### src/rtl/imem_loader_if.sv
// Byte-stream ingress and instruction-memory write bus for imem_loader.
// The slave modport is the loader side and the master modport is the environment side.
interface imem_loader_if #(
    parameter int ADDR_W = 8
);
    logic [7:0]        in_data;
    logic              in_valid;
    logic              in_last;
    logic              in_ready;
    logic              im_we;
    logic [ADDR_W-1:0] im_addr;
    logic [31:0]       im_wdata;

    modport master (
        output in_data, in_valid, in_last,
        input  in_ready, im_we, im_addr, im_wdata
    );

    modport slave (
        input  in_data, in_valid, in_last,
        output in_ready, im_we, im_addr, im_wdata
    );
endinterface

### src/rtl/imem_loader.sv
// Streams a big-endian byte image into instruction memory and holds the CPU in reset meanwhile.
// Define IMEM_LOADER_CSUM_EN to add a running XOR checksum output (csum) of all written words.
module imem_loader #(
    parameter int ADDR_W = 8,
    parameter int DEPTH  = 256
) (
    input  logic            clk,
    input  logic            rst,
    input  logic            start,
    imem_loader_if.slave    bus,
    output logic            cpu_rst,
    output logic            load_done,
    output logic [ADDR_W:0] word_count,
    output logic            err_overflow
`ifdef IMEM_LOADER_CSUM_EN
    ,
    output logic [31:0]     csum
`endif
);

    typedef enum logic [1:0] {IDLE, LOAD, FINISH, DONE} state_t;

    localparam logic [ADDR_W:0] DEPTH_C = (ADDR_W + 1)'(DEPTH);

    state_t            state_q, state_d;
    logic [1:0]        byte_idx_q, byte_idx_d;
    logic [31:0]       asm_q, asm_d;
    logic [ADDR_W:0]   word_count_q, word_count_d;
    logic              err_overflow_q, err_overflow_d;
    logic              last_q, last_d;
    logic              in_ready_q, in_ready_d;
    logic              im_we_q, im_we_d;
    logic [ADDR_W-1:0] im_addr_q, im_addr_d;
    logic [31:0]       im_wdata_q, im_wdata_d;
    logic              cpu_rst_q, cpu_rst_d;
    logic              load_done_q, load_done_d;
`ifdef IMEM_LOADER_CSUM_EN
    logic [31:0]       csum_q, csum_d;
`endif

    logic        accept;
    logic        load_start;
    logic [4:0]  byte_shift;
    logic [31:0] word_merged;

    assign accept      = bus.in_valid & in_ready_q;
    assign load_start  = start & ((state_q == IDLE) | (state_q == DONE));
    // ~idx equals 3-idx for a 2-bit index, so byte 0 lands in [31:24].
    assign byte_shift  = {~byte_idx_q, 3'b000};
    assign word_merged = asm_q | ({24'b0, bus.in_data} << byte_shift);

    always_comb begin
        state_d        = state_q;
        byte_idx_d     = byte_idx_q;
        asm_d          = asm_q;
        word_count_d   = word_count_q;
        err_overflow_d = err_overflow_q;
        last_d         = last_q;
        im_we_d        = 1'b0;
        im_addr_d      = im_addr_q;
        im_wdata_d     = im_wdata_q;
`ifdef IMEM_LOADER_CSUM_EN
        csum_d         = csum_q;
`endif

        case (state_q)
            LOAD: begin
                if (last_q) begin
                    // The final write strobe has just gone out; leave the stream.
                    state_d = FINISH;
                    last_d  = 1'b0;
                end else if (accept) begin
                    if (word_count_q == DEPTH_C) begin
                        err_overflow_d = 1'b1;
                        byte_idx_d     = byte_idx_q + 2'd1;
                    end else if ((byte_idx_q == 2'd3) || bus.in_last) begin
                        im_we_d      = 1'b1;
                        im_addr_d    = word_count_q[ADDR_W-1:0];
                        im_wdata_d   = word_merged;
                        word_count_d = word_count_q + 1'b1;
                        byte_idx_d   = 2'd0;
                        asm_d        = 32'd0;
`ifdef IMEM_LOADER_CSUM_EN
                        csum_d       = csum_q ^ word_merged;
`endif
                    end else begin
                        asm_d      = word_merged;
                        byte_idx_d = byte_idx_q + 2'd1;
                    end
                    if (bus.in_last) begin
                        last_d = 1'b1;
                    end
                end
            end
            FINISH:  state_d = DONE;
            default: ;
        endcase

        if (load_start) begin
            state_d        = LOAD;
            byte_idx_d     = 2'd0;
            asm_d          = 32'd0;
            word_count_d   = '0;
            err_overflow_d = 1'b0;
            last_d         = 1'b0;
`ifdef IMEM_LOADER_CSUM_EN
            csum_d         = 32'd0;
`endif
        end

        in_ready_d  = (state_d == LOAD) & ~last_d;
        cpu_rst_d   = (state_d != DONE);
        load_done_d = (state_d == DONE);
    end

    always_ff @(posedge clk or posedge rst) begin
        if (rst) begin
            state_q        <= IDLE;
            byte_idx_q     <= 2'd0;
            asm_q          <= 32'd0;
            word_count_q   <= '0;
            err_overflow_q <= 1'b0;
            last_q         <= 1'b0;
            in_ready_q     <= 1'b0;
            im_we_q        <= 1'b0;
            im_addr_q      <= '0;
            im_wdata_q     <= 32'd0;
            cpu_rst_q      <= 1'b1;
            load_done_q    <= 1'b0;
`ifdef IMEM_LOADER_CSUM_EN
            csum_q         <= 32'd0;
`endif
        end else begin
            state_q        <= state_d;
            byte_idx_q     <= byte_idx_d;
            asm_q          <= asm_d;
            word_count_q   <= word_count_d;
            err_overflow_q <= err_overflow_d;
            last_q         <= last_d;
            in_ready_q     <= in_ready_d;
            im_we_q        <= im_we_d;
            im_addr_q      <= im_addr_d;
            im_wdata_q     <= im_wdata_d;
            cpu_rst_q      <= cpu_rst_d;
            load_done_q    <= load_done_d;
`ifdef IMEM_LOADER_CSUM_EN
            csum_q         <= csum_d;
`endif
        end
    end

    assign bus.in_ready = in_ready_q;
    assign bus.im_we    = im_we_q;
    assign bus.im_addr  = im_addr_q;
    assign bus.im_wdata = im_wdata_q;
    assign cpu_rst      = cpu_rst_q;
    assign load_done    = load_done_q;
    assign word_count   = word_count_q;
    assign err_overflow = err_overflow_q;
`ifdef IMEM_LOADER_CSUM_EN
    assign csum         = csum_q;
`endif

endmodule

### src/flat_wrapper.sv
// flat-port wrapper written by rule: the top's interface ports become plain ports
module imem_loader_flat 
#(
    parameter int ADDR_W = 8,
    parameter int DEPTH  = 256
)
  (clk, rst, start, cpu_rst, load_done, word_count, err_overflow, bus_in_data, bus_in_valid, bus_in_last, bus_in_ready, bus_im_we, bus_im_addr, bus_im_wdata);
  imem_loader_if #(.ADDR_W(ADDR_W)) bus_i ();
  input  logic clk;
  input  logic rst;
  input  logic start;
  output logic cpu_rst;
  output logic load_done;
  output logic [ADDR_W:0] word_count;
  output logic err_overflow;
  input wire logic [$bits(bus_i.in_data)-1:0] bus_in_data;
  input wire logic [$bits(bus_i.in_valid)-1:0] bus_in_valid;
  input wire logic [$bits(bus_i.in_last)-1:0] bus_in_last;
  output wire logic [$bits(bus_i.in_ready)-1:0] bus_in_ready;
  output wire logic [$bits(bus_i.im_we)-1:0] bus_im_we;
  output wire logic [$bits(bus_i.im_addr)-1:0] bus_im_addr;
  output wire logic [$bits(bus_i.im_wdata)-1:0] bus_im_wdata;
  assign bus_i.in_data = bus_in_data;
  assign bus_i.in_valid = bus_in_valid;
  assign bus_i.in_last = bus_in_last;
  assign bus_in_ready = bus_i.in_ready;
  assign bus_im_we = bus_i.im_we;
  assign bus_im_addr = bus_i.im_addr;
  assign bus_im_wdata = bus_i.im_wdata;
  imem_loader #(.ADDR_W(ADDR_W), .DEPTH(DEPTH)) u_core (.clk(clk), .rst(rst), .start(start), .bus(bus_i), .cpu_rst(cpu_rst), .load_done(load_done), .word_count(word_count), .err_overflow(err_overflow));
endmodule
### config.mk
export PLATFORM = ihp-sg13g2
export DESIGN_NAME = imem_loader_flat
export DESIGN_NICKNAME = d
export VERILOG_FILES = /design/src/rtl/imem_loader_if.sv /design/src/rtl/imem_loader.sv /design/src/flat_wrapper.sv
export SDC_FILE = /design/constraint.sdc
export NUM_CORES = 1
export LEC_CHECK = 0
export BUFFER_PORTS_ARGS = -buffer_cell sg13g2_buf_2
export CORE_UTILIZATION = 40
export CTS_CLUSTER_SIZE = 5
export DETAILED_ROUTE_END_ITERATION = 8
export PLACE_DENSITY = 0.67
export SLEW_MARGIN = 10
export SYNTH_ARGS = -nofsm -noshare
export SYNTH_HDL_FRONTEND = slang
export SYNTH_SLANG_ARGS = --single-unit
### constraint.sdc
create_clock -name clk -period 2.2 [get_ports clk]
set_input_delay 0.22 -clock clk [delete_from_list [all_inputs] [get_ports clk]]
set_output_delay 0.22 -clock clk [all_outputs]
set_load 0.01 [all_outputs]
### ihp-sg13g2_excerpts/config.mk
# Some lines of ihp-sg13g2/config.mk
# A value set with ?= is a default, which the design's own settings replace.
export DONT_USE_CELLS += \
sg13g2_lgcp_1 \
sg13g2_sighold \
sg13g2_slgcp_1 \
sg13g2_dfrbp_2
export IO_PLACER_V ?= Metal2
export IO_PLACER_H ?= Metal3
export MIN_ROUTING_LAYER    ?= Metal2
export MAX_ROUTING_LAYER    ?= Metal5
### ihp-sg13g2_excerpts/tech.lef
# Some lines of ihp-sg13g2/lef/sg13g2_tech.lef
LAYER Metal2
  TYPE ROUTING ;
  DIRECTION VERTICAL ;
  PITCH 0.48 ;
  WIDTH 0.20 ;
END Metal2
LAYER Metal3
  TYPE ROUTING ;
  DIRECTION HORIZONTAL ;
  PITCH 0.42 ;
  WIDTH 0.20 ;
END Metal3
LAYER Metal4
  TYPE ROUTING ;
  DIRECTION VERTICAL ;
  PITCH 0.48 ;
  WIDTH 0.20 ;
END Metal4
LAYER Metal5
  TYPE ROUTING ;
  DIRECTION HORIZONTAL ;
  PITCH 0.42 ;
  WIDTH 0.20 ;
END Metal5
# Some lines of ihp-sg13g2/lef/sg13g2_stdcell.lef
SITE CoreSite
  CLASS CORE ;
  SIZE 0.48 BY 3.78 ;
END CoreSite
### ihp-sg13g2_excerpts/setRC.tcl
# Some lines of ihp-sg13g2/setRC.tcl
# kohm/um and pF/um, for estimates until the routed wires are extracted.
set_layer_rc -layer Metal2 -resistance 2.53519E-03 -capacitance 1.69121E-04
set_layer_rc -layer Metal3 -resistance 1.54329E-03 -capacitance 1.82832E-04
set_layer_rc -layer Metal4 -resistance 6.31424E-04 -capacitance 1.66454E-04
set_layer_rc -layer Metal5 -resistance 6.84051E-04 -capacitance 8.57431E-05
set_wire_rc -signal -resistance 2.07259E-03 -capacitance 1.73072E-04
set_wire_rc -clock -resistance 2.48603E-03 -capacitance 1.44812E-04
### ihp-sg13g2_excerpts/cells.lib
/* Excerpt of the cell library that the flow read, with its values unchanged. Cells: for some kinds
   of gate, the type with the most total area after synthesis (run 1). It also covers part of the
   worst setup path after synthesis (run 1). Delay tables are given for some arcs of that path.
   Further tables are examples, with their first few index points only. Everything else is left out.
   */
/* ihp-sg13g2/lib/sg13g2_stdcell_typ_1p20V_25C.lib */
library (sg13g2_stdcell_typ_1p20V_25C) {
  delay_model : table_lookup;
  capacitive_load_unit (1,pf);
  leakage_power_unit : "1pW";
  time_unit : "1ns";
  voltage_unit : "1V";
  input_threshold_pct_fall : 50;
  input_threshold_pct_rise : 50;
  nom_temperature : 25;
  nom_voltage : 1.2;
  output_threshold_pct_fall : 50;
  output_threshold_pct_rise : 50;
  slew_lower_threshold_pct_fall : 20;
  slew_lower_threshold_pct_rise : 20;
  slew_upper_threshold_pct_fall : 80;
  slew_upper_threshold_pct_rise : 80;
  operating_conditions (sg13g2_stdcell_typ_1p20V_25C) {
    process : 1;
    temperature : 25;
    voltage : 1.2;
  }
  power_lut_template (POWER_7x7ds1) {
    variable_1 : input_transition_time;
    variable_2 : total_output_net_capacitance;
  }
  lu_table_template (TIMING_DELAY_7x7ds1) {
    variable_1 : input_net_transition;
    variable_2 : total_output_net_capacitance;
  }
  power_lut_template (passive_POWER_7x1ds1) {
    variable_1 : input_transition_time;
  }
  cell (sg13g2_a21o_1) {
    area : 12.7008;
    cell_leakage_power : 158.296;
    pin (X) {
      direction : "output";
      function : "((A1*A2)+B1)";
      max_capacitance : 0.3;
    }
    pin (A1) {
      direction : "input";
      capacitance : 0.00271758;
    }
    pin (A2) {
      direction : "input";
      capacitance : 0.00280734;
    }
    pin (B1) {
      direction : "input";
      capacitance : 0.00263163;
    }
  }
  cell (sg13g2_buf_4) {
    area : 14.5152;
    pin (X) {
      direction : "output";
      function : "A";
      max_capacitance : 1.2;
      timing () {
        related_pin : "A";
        timing_sense : positive_unate;
        timing_type : combinational;
        cell_rise (TIMING_DELAY_7x7ds1) {
          index_1 ("0.0186, 0.0966, 0.174, 0.3294, 0.6408, 1.263, 2.5074");
          index_2 ("0.001, 0.0936, 0.156, 0.2592, 0.432, 0.72, 1.2");
          values ( \
            "0.0708627, 0.146472, 0.190494, 0.262318, 0.382614, 0.582578, 0.915767", \
            "0.112562, 0.189354, 0.233147, 0.305124, 0.425221, 0.625319, 0.958699", \
            "0.142069, 0.221334, 0.264958, 0.336668, 0.456993, 0.657009, 0.989728", \
            "0.186016, 0.270647, 0.313167, 0.384914, 0.504516, 0.704125, 1.03711", \
            "0.250398, 0.343617, 0.387176, 0.458528, 0.576566, 0.774763, 1.10751", \
            "0.343592, 0.452729, 0.497676, 0.567669, 0.685707, 0.882699, 1.21466", \
            "0.476174, 0.609273, 0.659483, 0.731131, 0.84833, 1.04444, 1.3752" \
          );
        }
      }
    }
    pin (A) {
      direction : "input";
      capacitance : 0.00370215;
    }
  }
  cell (sg13g2_dfrbpq_1) {
    area : 48.9888;
    cell_leakage_power : 510.516;
    pin (Q) {
      direction : "output";
      function : "IQ";
      max_capacitance : 0.3;
      timing () {
        related_pin : "CLK";
        timing_sense : non_unate;
        timing_type : rising_edge;
        cell_fall (TIMING_DELAY_7x7ds1) {
          index_1 ("0.0186, 0.0966, 0.174, 0.3294, 0.6408, 1.263, 2.5074");
          index_2 ("0.001, 0.0234, 0.039, 0.0648, 0.108, 0.18, 0.3");
          values ( \
            "0.154285, 0.209118, 0.243731, 0.300859, 0.396453, 0.555453, 0.820278", \
            "0.191894, 0.246853, 0.281603, 0.338701, 0.434144, 0.593605, 0.857955", \
            "0.217177, 0.272107, 0.306819, 0.363899, 0.459339, 0.618299, 0.883161", \
            "0.253708, 0.308658, 0.343414, 0.400468, 0.495945, 0.654813, 0.919667", \
            "0.304544, 0.359502, 0.394272, 0.451322, 0.546755, 0.705678, 0.97054", \
            "0.373717, 0.428682, 0.463415, 0.520528, 0.615938, 0.774976, 1.03977", \
            "0.460282, 0.51517, 0.549932, 0.607023, 0.702482, 0.861511, 1.12629" \
          );
        }
      }
    }
    pin (CLK) {
      direction : "input";
      capacitance : 0.00276968;
      internal_power () {
        rise_power (passive_POWER_7x1ds1) {
          index_1 ("0.0186, 0.0966");
          values ( \
            "0.0110468, 0.0106605" \
          );
        }
      }
    }
    pin (D) {
      direction : "input";
      capacitance : 0.00141962;
    }
    pin (RESET_B) {
      direction : "input";
      capacitance : 0.00508666;
    }
    ff (IQ,IQN) {
      clear : "RESET_B'";
      clocked_on : "CLK";
      next_state : "D";
    }
  }
  cell (sg13g2_mux2_1) {
    area : 18.144;
    cell_leakage_power : 246.339;
    pin (X) {
      direction : "output";
      function : "(!S*A0)+(S*A1)";
      max_capacitance : 0.3;
      internal_power () {
        related_pin : "S";
        rise_power (POWER_7x7ds1) {
          index_1 ("0.0186, 0.0966, 0.174");
          index_2 ("0.001, 0.0234, 0.039");
          values ( \
            "0.00907677, 0.00945737, 0.00948487", \
            "0.00898543, 0.00934673, 0.00940513", \
            "0.00895423, 0.00924473, 0.00930633" \
          );
        }
      }
    }
    pin (A0) {
      direction : "input";
      capacitance : 0.00278055;
    }
    pin (A1) {
      direction : "input";
      capacitance : 0.00288461;
    }
    pin (S) {
      direction : "input";
      capacitance : 0.00505031;
    }
  }
  cell (sg13g2_nand4_1) {
    area : 10.8864;
    cell_leakage_power : 91.5718;
    pin (Y) {
      direction : "output";
      function : "!(A*B*C*D)";
      max_capacitance : 0.3;
    }
    pin (A) {
      direction : "input";
      capacitance : 0.00287103;
    }
    pin (B) {
      direction : "input";
      capacitance : 0.00301034;
    }
    pin (C) {
      direction : "input";
      capacitance : 0.00302907;
    }
    pin (D) {
      direction : "input";
      capacitance : 0.00299934;
    }
  }
  cell (sg13g2_nor4_1) {
    area : 10.8864;
    pin (Y) {
      direction : "output";
      function : "!(A+B+C+D)";
      max_capacitance : 0.3;
      timing () {
        related_pin : "B";
        timing_sense : negative_unate;
        timing_type : combinational;
        cell_rise (TIMING_DELAY_7x7ds1) {
          index_1 ("0.0186, 0.0966, 0.174, 0.3294, 0.6408, 1.263, 2.5074");
          index_2 ("0.001, 0.0234, 0.039, 0.0648, 0.108, 0.18, 0.3");
          values ( \
            "0.110973, 0.377816, 0.561058, 0.863887, 1.37066, 2.21586, 3.62286", \
            "0.136035, 0.404107, 0.587948, 0.891238, 1.39861, 2.24406, 3.65119", \
            "0.152795, 0.425111, 0.609337, 0.912966, 1.42021, 2.26533, 3.6744", \
            "0.176436, 0.465207, 0.650311, 0.954239, 1.46609, 2.30749, 3.71512", \
            "0.20601, 0.536736, 0.730395, 1.03846, 1.54689, 2.39279, 3.80151", \
            "0.242056, 0.649116, 0.865109, 1.19216, 1.71385, 2.56176, 3.97013", \
            "0.303205, 0.820733, 1.07775, 1.44935, 2.01475, 2.89457, 4.31428" \
          );
        }
      }
    }
    pin (A) {
      direction : "input";
      capacitance : 0.00298675;
    }
    pin (B) {
      direction : "input";
      capacitance : 0.003003;
    }
    pin (C) {
      direction : "input";
      capacitance : 0.00297233;
    }
    pin (D) {
      direction : "input";
      capacitance : 0.00283259;
    }
  }
  cell (sg13g2_o21ai_1) {
    area : 9.072;
    cell_leakage_power : 126.64;
    pin (Y) {
      direction : "output";
      function : "!((A1+A2)*B1)";
      max_capacitance : 0.3;
    }
    pin (A1) {
      direction : "input";
      capacitance : 0.00337155;
    }
    pin (A2) {
      direction : "input";
      capacitance : 0.0033406;
    }
    pin (B1) {
      direction : "input";
      capacitance : 0.00320963;
    }
  }
}
# == The excerpt's cells in the synthesized netlist (run 1) ==
# synth_cell_usage
cell,n,area_um2
dfrbpq_1,91,4458.0
mux2_1,41,743.9
a21o_1,33,419.1
o21ai_1,34,308.4
nand4_1,27,293.9
buf_4,4,58.1
nor4_1,2,21.8
other types (23),118,997.9
total,350,7301.1

# == Worst setup path after synthesis (run 1), arc by arc ==
# Ideal clock, no wire load.
# synth_launch
path_kind,reg-to-reg
launch_clk_at_ns,0.0000
# synth_path_arcs
cell,arc,edge_in_out,input_transition_ns,load_cap_pF,cell_delay_ns,out_arrival_ns
dfrbpq_1,CLK->Q,rise->fall,0.0000,0.0296,0.2138,0.2138
nor4_1,B->Y,fall->rise,0.0971,0.0057,0.1921,0.4059
nand3_1,B->Y,rise->fall,0.1622,0.0026,0.1048,0.5107
buf_2,A->X,fall->fall,0.0642,0.0246,0.1143,0.6250
nand2_2,B->Y,fall->rise,0.0509,0.0256,0.0742,0.6992
buf_4,A->X,rise->rise,0.0696,0.0510,0.1394,0.8386
mux2_1,S->X,rise->fall,0.0678,0.0014,0.1609,0.9995
# synth_capture
arrival_ns,0.9995
required_ns,2.0779
path_slack_ns,1.0784

==> run_summary.xml, run 1 <==
<?xml version="1.0" encoding="UTF-8"?>
<metrics>
  <group name="floorplanning">
    <metric name="floorplan.initialDensity" unit="%">41.1</metric>
    <metric name="die_height" unit="µm">170</metric>
    <metric name="die_span_in_x" unit="µm">170</metric>
    <metric name="overall_die_area" unit="µm²">28900</metric>
    <metric name="rows" unit="">35</metric>
    <metric name="placeableCoreArea" unit="µm²">17800</metric>
    <metric name="num_tap_cells" unit="">0</metric>
    <metric name="io-pin-count" unit="">67</metric>
  </group>
  <group name="setup_path">
    <metric name="crit_path_cell_trace" unit="">nand2b_2 -&gt; or4_1 -&gt; o21ai_1 -&gt; buf_1 -&gt; o21ai_1</metric>
    <metric name="timing.critical_path.buf_inv" unit="">1</metric>
    <metric name="crit_path_max_incr_delay" unit="ps">360</metric>
    <metric name="crit_path_end_kind" unit="">register</metric>
    <metric name="req_time_crit_path" unit="ps">2410</metric>
    <metric name="worstSetupPathDepth" unit="">5</metric>
    <metric name="critical-path-top-delay-family" unit="">simple AND/OR/NAND/NOR gates</metric>
    <metric name="critPathKind" unit="">register to register</metric>
    <metric name="critical-path-slowest-cell" unit="">o21ai_1</metric>
    <metric name="reg2reg_depth" unit="">5</metric>
    <metric name="start_kind" unit="">register</metric>
    <metric name="critPathArrivalTime" unit="ps">1750</metric>
    <metric name="worst-r2r-setup-slack" unit="ps">660</metric>
    <metric name="crit_fanout" unit="">8</metric>
    <metric name="worst_path_most_repeated_cell" unit="">o21ai_1</metric>
  </group>
  <group name="place">
    <metric name="gp_congestion" unit="">0.485</metric>
    <metric name="io_buffers" unit="">66</metric>
    <metric name="dp_slack" unit="ps">655</metric>
    <metric name="hpwlAfterDp" unit="mm">9.76</metric>
  </group>
  <group name="drt">
    <metric name="post_detailed_route_drc_marker_count" unit="">0</metric>
    <metric name="metal2Wirelength" unit="mm">6.78</metric>
    <metric name="drt_iter0_markers" unit="">172</metric>
    <metric name="length_of_routed_metal3_wiring" unit="mm">6.10</metric>
    <metric name="route.vias.total" unit="">2902</metric>
    <metric name="routed-wl-metal4" unit="µm">124</metric>
    <metric name="avgViaCountPerCell" unit="">6.35</metric>
    <metric name="drt_pass1_iterations" unit="">4</metric>
    <metric name="ant_nets" unit="">0</metric>
    <metric name="detail_route.wirelength" unit="mm">13.0</metric>
    <metric name="post_drt_wl_per_cell" unit="µm">28.4</metric>
  </group>
  <group name="grt">
    <metric name="grt.overflow.total" unit="">0</metric>
    <metric name="grt_antenna_before_repair" unit="">0</metric>
    <metric name="first_global_vias" unit="">3032</metric>
    <metric name="grt_max_degree" unit="">17</metric>
    <metric name="grt_first_pass_wirelength" unit="mm">20.5</metric>
    <metric name="gr-usage-all-layers" unit="%">6.34</metric>
  </group>
  <group name="sta">
    <metric name="drv_slew" unit="">0</metric>
    <metric name="post-route-min-period" unit="ps">1540</metric>
    <metric name="tightest_slew" unit="ps">391</metric>
    <metric name="setup_viol_count_final" unit="">0</metric>
    <metric name="finalHoldViolations" unit="">0</metric>
    <metric name="rsz0062_at_grt" unit="">no</metric>
    <metric name="timing.setup.tns" unit="ps">0</metric>
    <metric name="timing.fmax" unit="MHz">651</metric>
    <metric name="slew_headroom" unit="%">84.4</metric>
    <metric name="number_of_max_fanout_violations_in_the_final_report" unit="">1</metric>
    <metric name="worst_hold_slack" unit="ps">81.0</metric>
    <metric name="period_share" unit="%">69.8</metric>
    <metric name="clock_skew" unit="ps">7.74</metric>
    <metric name="worst_slack" unit="ps">664</metric>
  </group>
  <group name="status">
    <metric name="run_status" unit="">finished, violations left</metric>
    <metric name="violations" unit="">max-fanout violations</metric>
  </group>
  <group name="logic_synthesis">
    <metric name="synth_cell_types" unit="">30</metric>
    <metric name="syn_avg_cell_area" unit="µm²">20.9</metric>
    <metric name="yosysSeqAreaShare" unit="%">61.1</metric>
    <metric name="syn_area" unit="µm²">7300</metric>
    <metric name="ys_ff_latch" unit="">91</metric>
    <metric name="synthCells" unit="">350</metric>
    <metric name="synthesis.nets" unit="">363</metric>
    <metric name="yosys_warnings" unit="">1</metric>
  </group>
  <group name="cts">
    <metric name="max-clock-path-buffers" unit="">2</metric>
    <metric name="total_clock_sinks" unit="">91</metric>
    <metric name="insertion_delay" unit="ps">340</metric>
    <metric name="cts.repair_timing.setup_buffer_count" unit="">0</metric>
    <metric name="ctsResizeCount" unit="">0</metric>
    <metric name="cts_htree_levels" unit="">4</metric>
    <metric name="cts_hold_buf" unit="">0</metric>
    <metric name="numCtsBuffers" unit="">17</metric>
    <metric name="ctsRootBufferMaster" unit="">buf_4</metric>
    <metric name="cts_tree" unit="">built</metric>
    <metric name="cts_clock_pin_slew_for_the_worst_setup_and_hold_paths" unit="ps">40</metric>
  </group>
  <group name="layout">
    <metric name="diodes" unit="">0</metric>
    <metric name="area_taken_by_multi_input_logic_gates" unit="µm²">2490</metric>
    <metric name="nNetsFinal" unit="">467</metric>
    <metric name="fillers" unit="">1028</metric>
    <metric name="fraction_of_final_layout_cells_with_drive_strength_greater_than_1" unit="%">20.4</metric>
    <metric name="ff_latch_area" unit="µm²">4460</metric>
    <metric name="area.growth.synth_to_final" unit="%">15.6</metric>
    <metric name="fin_util" unit="%">47.5</metric>
  </group>
  <group name="power">
    <metric name="power_leakage" unit="µW">0.629</metric>
    <metric name="fin_total_pwr" unit="µW">4950</metric>
    <metric name="powerDensity" unit="nW/µm²">587</metric>
    <metric name="ir_drop" unit="V">0.00463</metric>
  </group>
  <group name="min_path">
    <metric name="holdPathStages" unit="">2</metric>
    <metric name="worst_hold_path_type" unit="">input pin to register</metric>
  </group>
  <group name="run">
    <metric name="max_cap_violations" unit="">0</metric>
  </group>
</metrics>
## layout by cell type (no fill, tap or decap)
cell type | netlist | layout
nand4_1 | 27 | 27
nand2_1 | 7 | 7
inv_1 | 31 | 36
buf_4 | 4 | 1
nor2_1 | 8 | 8
a21oi_1 | 11 | 11
a21o_1 | 33 | 33
nor3_1 | 2 | 2
nand3b_1 | 3 | 3
or3_1 | 4 | 4
buf_1 | 10 | 33
nand3_1 | 7 | 7
a22oi_1 | 1 | 1
buf_8 | 0 | 17
nor4_2 | 2 | 2
and3_1 | 1 | 1
nor4_1 | 2 | 2
dfrbpq_1 | 91 | 91
xor2_1 | 1 | 1
xnor2_1 | 1 | 1
or2_1 | 1 | 1
nand2_2 | 1 | 1
and2_1 | 12 | 12
and4_1 | 1 | 1
or4_1 | 1 | 1
buf_2 | 6 | 71
mux2_1 | 41 | 41
nand2b_1 | 2 | 2
nor2b_1 | 4 | 4
o21ai_1 | 34 | 34
nand2b_2 | 1 | 1
## per-layer routing
layer   track usage (%)  part of all wire, %
Metal2             15.5                   52
Metal3             10.4                   47
Metal4                0                 0.95
Metal5                0                    0
## kinds of logic (layout without fill, tap and decap cells)
logic type      Yosys count  count (layout)  synth area share [%]
flops                    91              91                  61.1
simple gates             86              86                  12.0
compound gates           79              79                  11.5
buf+inv                  51             158                  4.85
mux                      41              41                  10.2
xor+xnor                  2               2                 0.398
## registers in the layout (all words and copies together) (netlist names)
register	count
u_core.bus.im_wdata	32
u_core.bus.im_we	1
u_core.cpu_rst	1
u_core.bus.in_ready	1
u_core.err_overflow	1
u_core.asm_q	32
u_core.bus.im_addr	8
u_core.state_q	2
u_core.word_count	9
u_core.byte_idx_q	2
u_core.last_q	1
u_core.load_done	1
## path summary, 6_finish.rpt
kind,end,start
worst max-delay path,u_core.asm_q[21],u_core.state_q[0]
worst min-delay path,u_core.cpu_rst,start
worst max register to register,u_core.asm_q[21],u_core.state_q[0]
worst min register to register,u_core.asm_q[5],u_core.asm_q[5]
max in group asynchronous,u_core.bus.im_we,rst
min in group asynchronous,u_core.asm_q[6],rst
## area by class of cell
| class | instances | share of cell area (%) |
|---|---|---|
| inverter | 31 | 2.00 |
| timing repair buffer | 105 | 10.7 |
| sequential | 91 | 52.8 |
| clock buffer | 17 | 4.64 |
| clock inverter | 5 | 0.322 |
| multi-input combinational | 208 | 29.5 |
## through the flow
| stage | cells | cell area, µm² |
|---|---|---|
| finish | 457 | 8440 |
| global route | 457 | 8440 |
| CTS | 457 | 8440 |
| detailed placement | 435 | 8020 |
| global placement | 435 | 8020 |
| floorplan | 350 | 7300 |
## report_power, final
group / switching (µW) / internal [µW]
logic: 511 / 499
registers: 157 / 2830
clock network: 397 / 555
total: 1070 / 3890
## synth_stat cells
| cell type | instances | share of area [%] |
|---|---|---|
| a22oi_1 | 1 | 0.15 |
| nand2_2 | 1 | 0.15 |
| o21ai_1 | 34 | 4.2 |
| nor2b_1 | 4 | 0.50 |
| a21oi_1 | 11 | 1.4 |
| nor4_1 | 2 | 0.30 |
| a21o_1 | 33 | 5.7 |
| xor2_1 | 1 | 0.20 |
| and4_1 | 1 | 0.20 |
| buf_2 | 6 | 0.75 |
| nand4_1 | 27 | 4.0 |
| nor2_1 | 8 | 0.80 |
| nand3_1 | 7 | 0.87 |
| nor3_1 | 2 | 0.25 |
| or3_1 | 4 | 0.70 |
| mux2_1 | 41 | 10 |
| or4_1 | 1 | 0.20 |
| nor4_2 | 2 | 0.60 |
| nand2b_1 | 2 | 0.25 |
| nand2b_2 | 1 | 0.20 |
| or2_1 | 1 | 0.12 |
| buf_4 | 4 | 0.80 |
| and3_1 | 1 | 0.17 |
| nand3b_1 | 3 | 0.52 |
| and2_1 | 12 | 1.5 |
| nand2_1 | 7 | 0.70 |
| dfrbpq_1 | 91 | 61 |
| buf_1 | 10 | 0.99 |
| inv_1 | 31 | 2.3 |
| xnor2_1 | 1 | 0.20 |
Note: power is estimated with default switching activity, not from simulation.
==> run 2, diff against run 1 <==
--- a/config.mk
+++ b/config.mk
@@ -9,7 +9,7 @@
 export CORE_UTILIZATION = 40
 export CTS_CLUSTER_SIZE = 5
 export DETAILED_ROUTE_END_ITERATION = 8
-export PLACE_DENSITY = 0.67
+export PLACE_DENSITY = 0.69
 export SLEW_MARGIN = 10
 export SYNTH_ARGS = -nofsm -noshare
 export SYNTH_HDL_FRONTEND = slang
==> constraint.sdc (replaced) <==
create_clock -name clk -period 1.4 [get_ports clk]
set_input_delay 0.14 -clock clk [delete_from_list [all_inputs] [get_ports clk]]
set_output_delay 0.14 -clock clk [all_outputs]
set_load 0.01 [all_outputs]
==> run_summary.xml, run 2 (synthesis gave the netlist of run 1 again) <==
<?xml version="1.0" encoding="UTF-8"?>
<metrics>
  <group name="place">
    <metric name="hpwlAfterDp" unit="mm">10.1</metric>
    <metric name="gp_congestion" unit="">0.497</metric>
    <metric name="io_buffers" unit="">66</metric>
  </group>
  <group name="cts">
    <metric name="insertion_delay" unit="ps">330</metric>
    <metric name="numCtsBuffers" unit="">17</metric>
    <metric name="cts_clock_pin_slew_for_the_worst_setup_and_hold_paths" unit="ps">30</metric>
    <metric name="max-clock-path-buffers" unit="">2</metric>
    <metric name="ctsRootBufferMaster" unit="">buf_4</metric>
    <metric name="total_clock_sinks" unit="">91</metric>
    <metric name="cts_hold_buf" unit="">0</metric>
    <metric name="cts_tree" unit="">built</metric>
    <metric name="ctsResizeCount" unit="">0</metric>
    <metric name="cts.repair_timing.setup_buffer_count" unit="">0</metric>
    <metric name="cts_htree_levels" unit="">4</metric>
  </group>
  <group name="sta">
    <metric name="worst_hold_slack" unit="ps">16.4</metric>
    <metric name="drv_slew" unit="">0</metric>
    <metric name="timing.fmax" unit="MHz">782</metric>
    <metric name="post-route-min-period" unit="ps">1280</metric>
    <metric name="finalHoldViolations" unit="">0</metric>
    <metric name="period_share" unit="%">91.3</metric>
    <metric name="tightest_slew" unit="ps">416</metric>
    <metric name="setup_viol_count_final" unit="">0</metric>
    <metric name="slew_headroom" unit="%">83.4</metric>
    <metric name="number_of_max_fanout_violations_in_the_final_report" unit="">1</metric>
    <metric name="rsz0062_at_grt" unit="">no</metric>
    <metric name="clock_skew" unit="ps">3.22</metric>
    <metric name="timing.setup.tns" unit="ps">0</metric>
  </group>
  <group name="min_path">
    <metric name="worst_hold_path_type" unit="">input pin to register</metric>
  </group>
  <group name="drt">
    <metric name="routed-wl-metal4" unit="µm">289</metric>
    <metric name="drt_iter0_markers" unit="">215</metric>
    <metric name="metal2Wirelength" unit="mm">6.96</metric>
    <metric name="avgViaCountPerCell" unit="">6.22</metric>
    <metric name="post_drt_wl_per_cell" unit="µm">27.9</metric>
    <metric name="post_detailed_route_drc_marker_count" unit="">0</metric>
    <metric name="ant_nets" unit="">0</metric>
    <metric name="length_of_routed_metal3_wiring" unit="mm">5.89</metric>
    <metric name="detail_route.wirelength" unit="mm">13.2</metric>
    <metric name="drt_pass1_iterations" unit="">4</metric>
    <metric name="route.vias.total" unit="">2937</metric>
  </group>
  <group name="setup_path">
    <metric name="crit_fanout" unit="">7</metric>
    <metric name="critPathKind" unit="">register to register</metric>
    <metric name="crit_path_end_kind" unit="">register</metric>
    <metric name="start_kind" unit="">register</metric>
    <metric name="critPathArrivalTime" unit="ps">1490</metric>
    <metric name="req_time_crit_path" unit="ps">1610</metric>
  </group>
  <group name="grt">
    <metric name="grt_antenna_before_repair" unit="">0</metric>
    <metric name="gr-usage-all-layers" unit="%">6.45</metric>
    <metric name="grt_first_pass_wirelength" unit="mm">20.7</metric>
    <metric name="grt.overflow.total" unit="">0</metric>
    <metric name="first_global_vias" unit="">3075</metric>
    <metric name="grt_max_degree" unit="">17</metric>
  </group>
  <group name="power">
    <metric name="ir_drop" unit="V">0.00577</metric>
    <metric name="fin_total_pwr" unit="µW">7910</metric>
    <metric name="power_leakage" unit="µW">0.624</metric>
    <metric name="powerDensity" unit="nW/µm²">910</metric>
  </group>
  <group name="status">
    <metric name="violations" unit="">max-fanout violations</metric>
    <metric name="run_status" unit="">finished, violations left</metric>
  </group>
  <group name="floorplanning">
    <metric name="placeableCoreArea" unit="µm²">17800</metric>
    <metric name="overall_die_area" unit="µm²">28900</metric>
    <metric name="floorplan.initialDensity" unit="%">41.1</metric>
    <metric name="num_tap_cells" unit="">0</metric>
    <metric name="die_span_in_x" unit="µm">170</metric>
    <metric name="io-pin-count" unit="">67</metric>
    <metric name="die_height" unit="µm">170</metric>
    <metric name="rows" unit="">35</metric>
  </group>
  <group name="layout">
    <metric name="layout_common_cells" unit="">dfrbpq_1 (91), buf_2 (69), mux2_1 (41)</metric>
    <metric name="fraction_of_final_layout_cells_with_drive_strength_greater_than_1" unit="%">21.8</metric>
    <metric name="final_common_cell" unit="">dfrbpq_1</metric>
    <metric name="diodes" unit="">0</metric>
    <metric name="area.growth.synth_to_final" unit="%">19.1</metric>
    <metric name="nNetsFinal" unit="">482</metric>
  </group>
  <group name="run">
    <metric name="max_cap_violations" unit="">0</metric>
  </group>
</metrics>
-- run 2: final timing paths --
path	startpoint	endpoint	slack (ps)	cells after the start
max in group asynchronous	rst	u_core.bus.im_addr[7]	850	4
hold reg to reg	u_core.asm_q[5]	u_core.asm_q[5]	270	1
setup / recovery	u_core.last_q	u_core.asm_q[29]	120	5
setup reg to reg	u_core.last_q	u_core.asm_q[29]	120	5
min in group asynchronous	rst	u_core.load_done	60	2
hold / removal	start	u_core.cpu_rst	20	2
-- run 2: power breakdown --
part	total (µW)	internal (µW)	switching (µW)
clock	1510	872	633
combinational	1740	896	841
sequential	4670	4450	218
-- run 2: critical path, cell delays in order (launching register included) --
cell and delay [ps]:
dfrbpq_1 200, nand2b_2 170, or4_1 230, o21ai_1 280
buf_4 210, o21ai_1 70
-- run 2: through the flow --
step	cell area (µm²)	instances	util (%)	worst slack, ps
finish	8690	472	48.9	121
global route	8690	472	48.9	4.75
CTS	8690	472	48.9	104
detailed placement	8270	450	46.5	118
global placement	8270	450	46.5	174
floorplan	7300	350	-	258
-- run 2: area by class of cell --
class | instances | area, µm²
inverter | 31 | 171
timing repair buffer | 120 | 1160
clock buffer | 17 | 392
clock inverter | 5 | 27.2
multi-input combinational | 208 | 2490
sequential | 91 | 4460
fill | 996 | 9090
-- run 2: routing by layer --
metal	GRT usage [%]	up-vias	share of wire, %
Metal1	-	1551	-
Metal2	16.1	1318	53
Metal3	10.2	63	45
Metal4	0.0631	5	2.2
Metal5	0	-	0.32
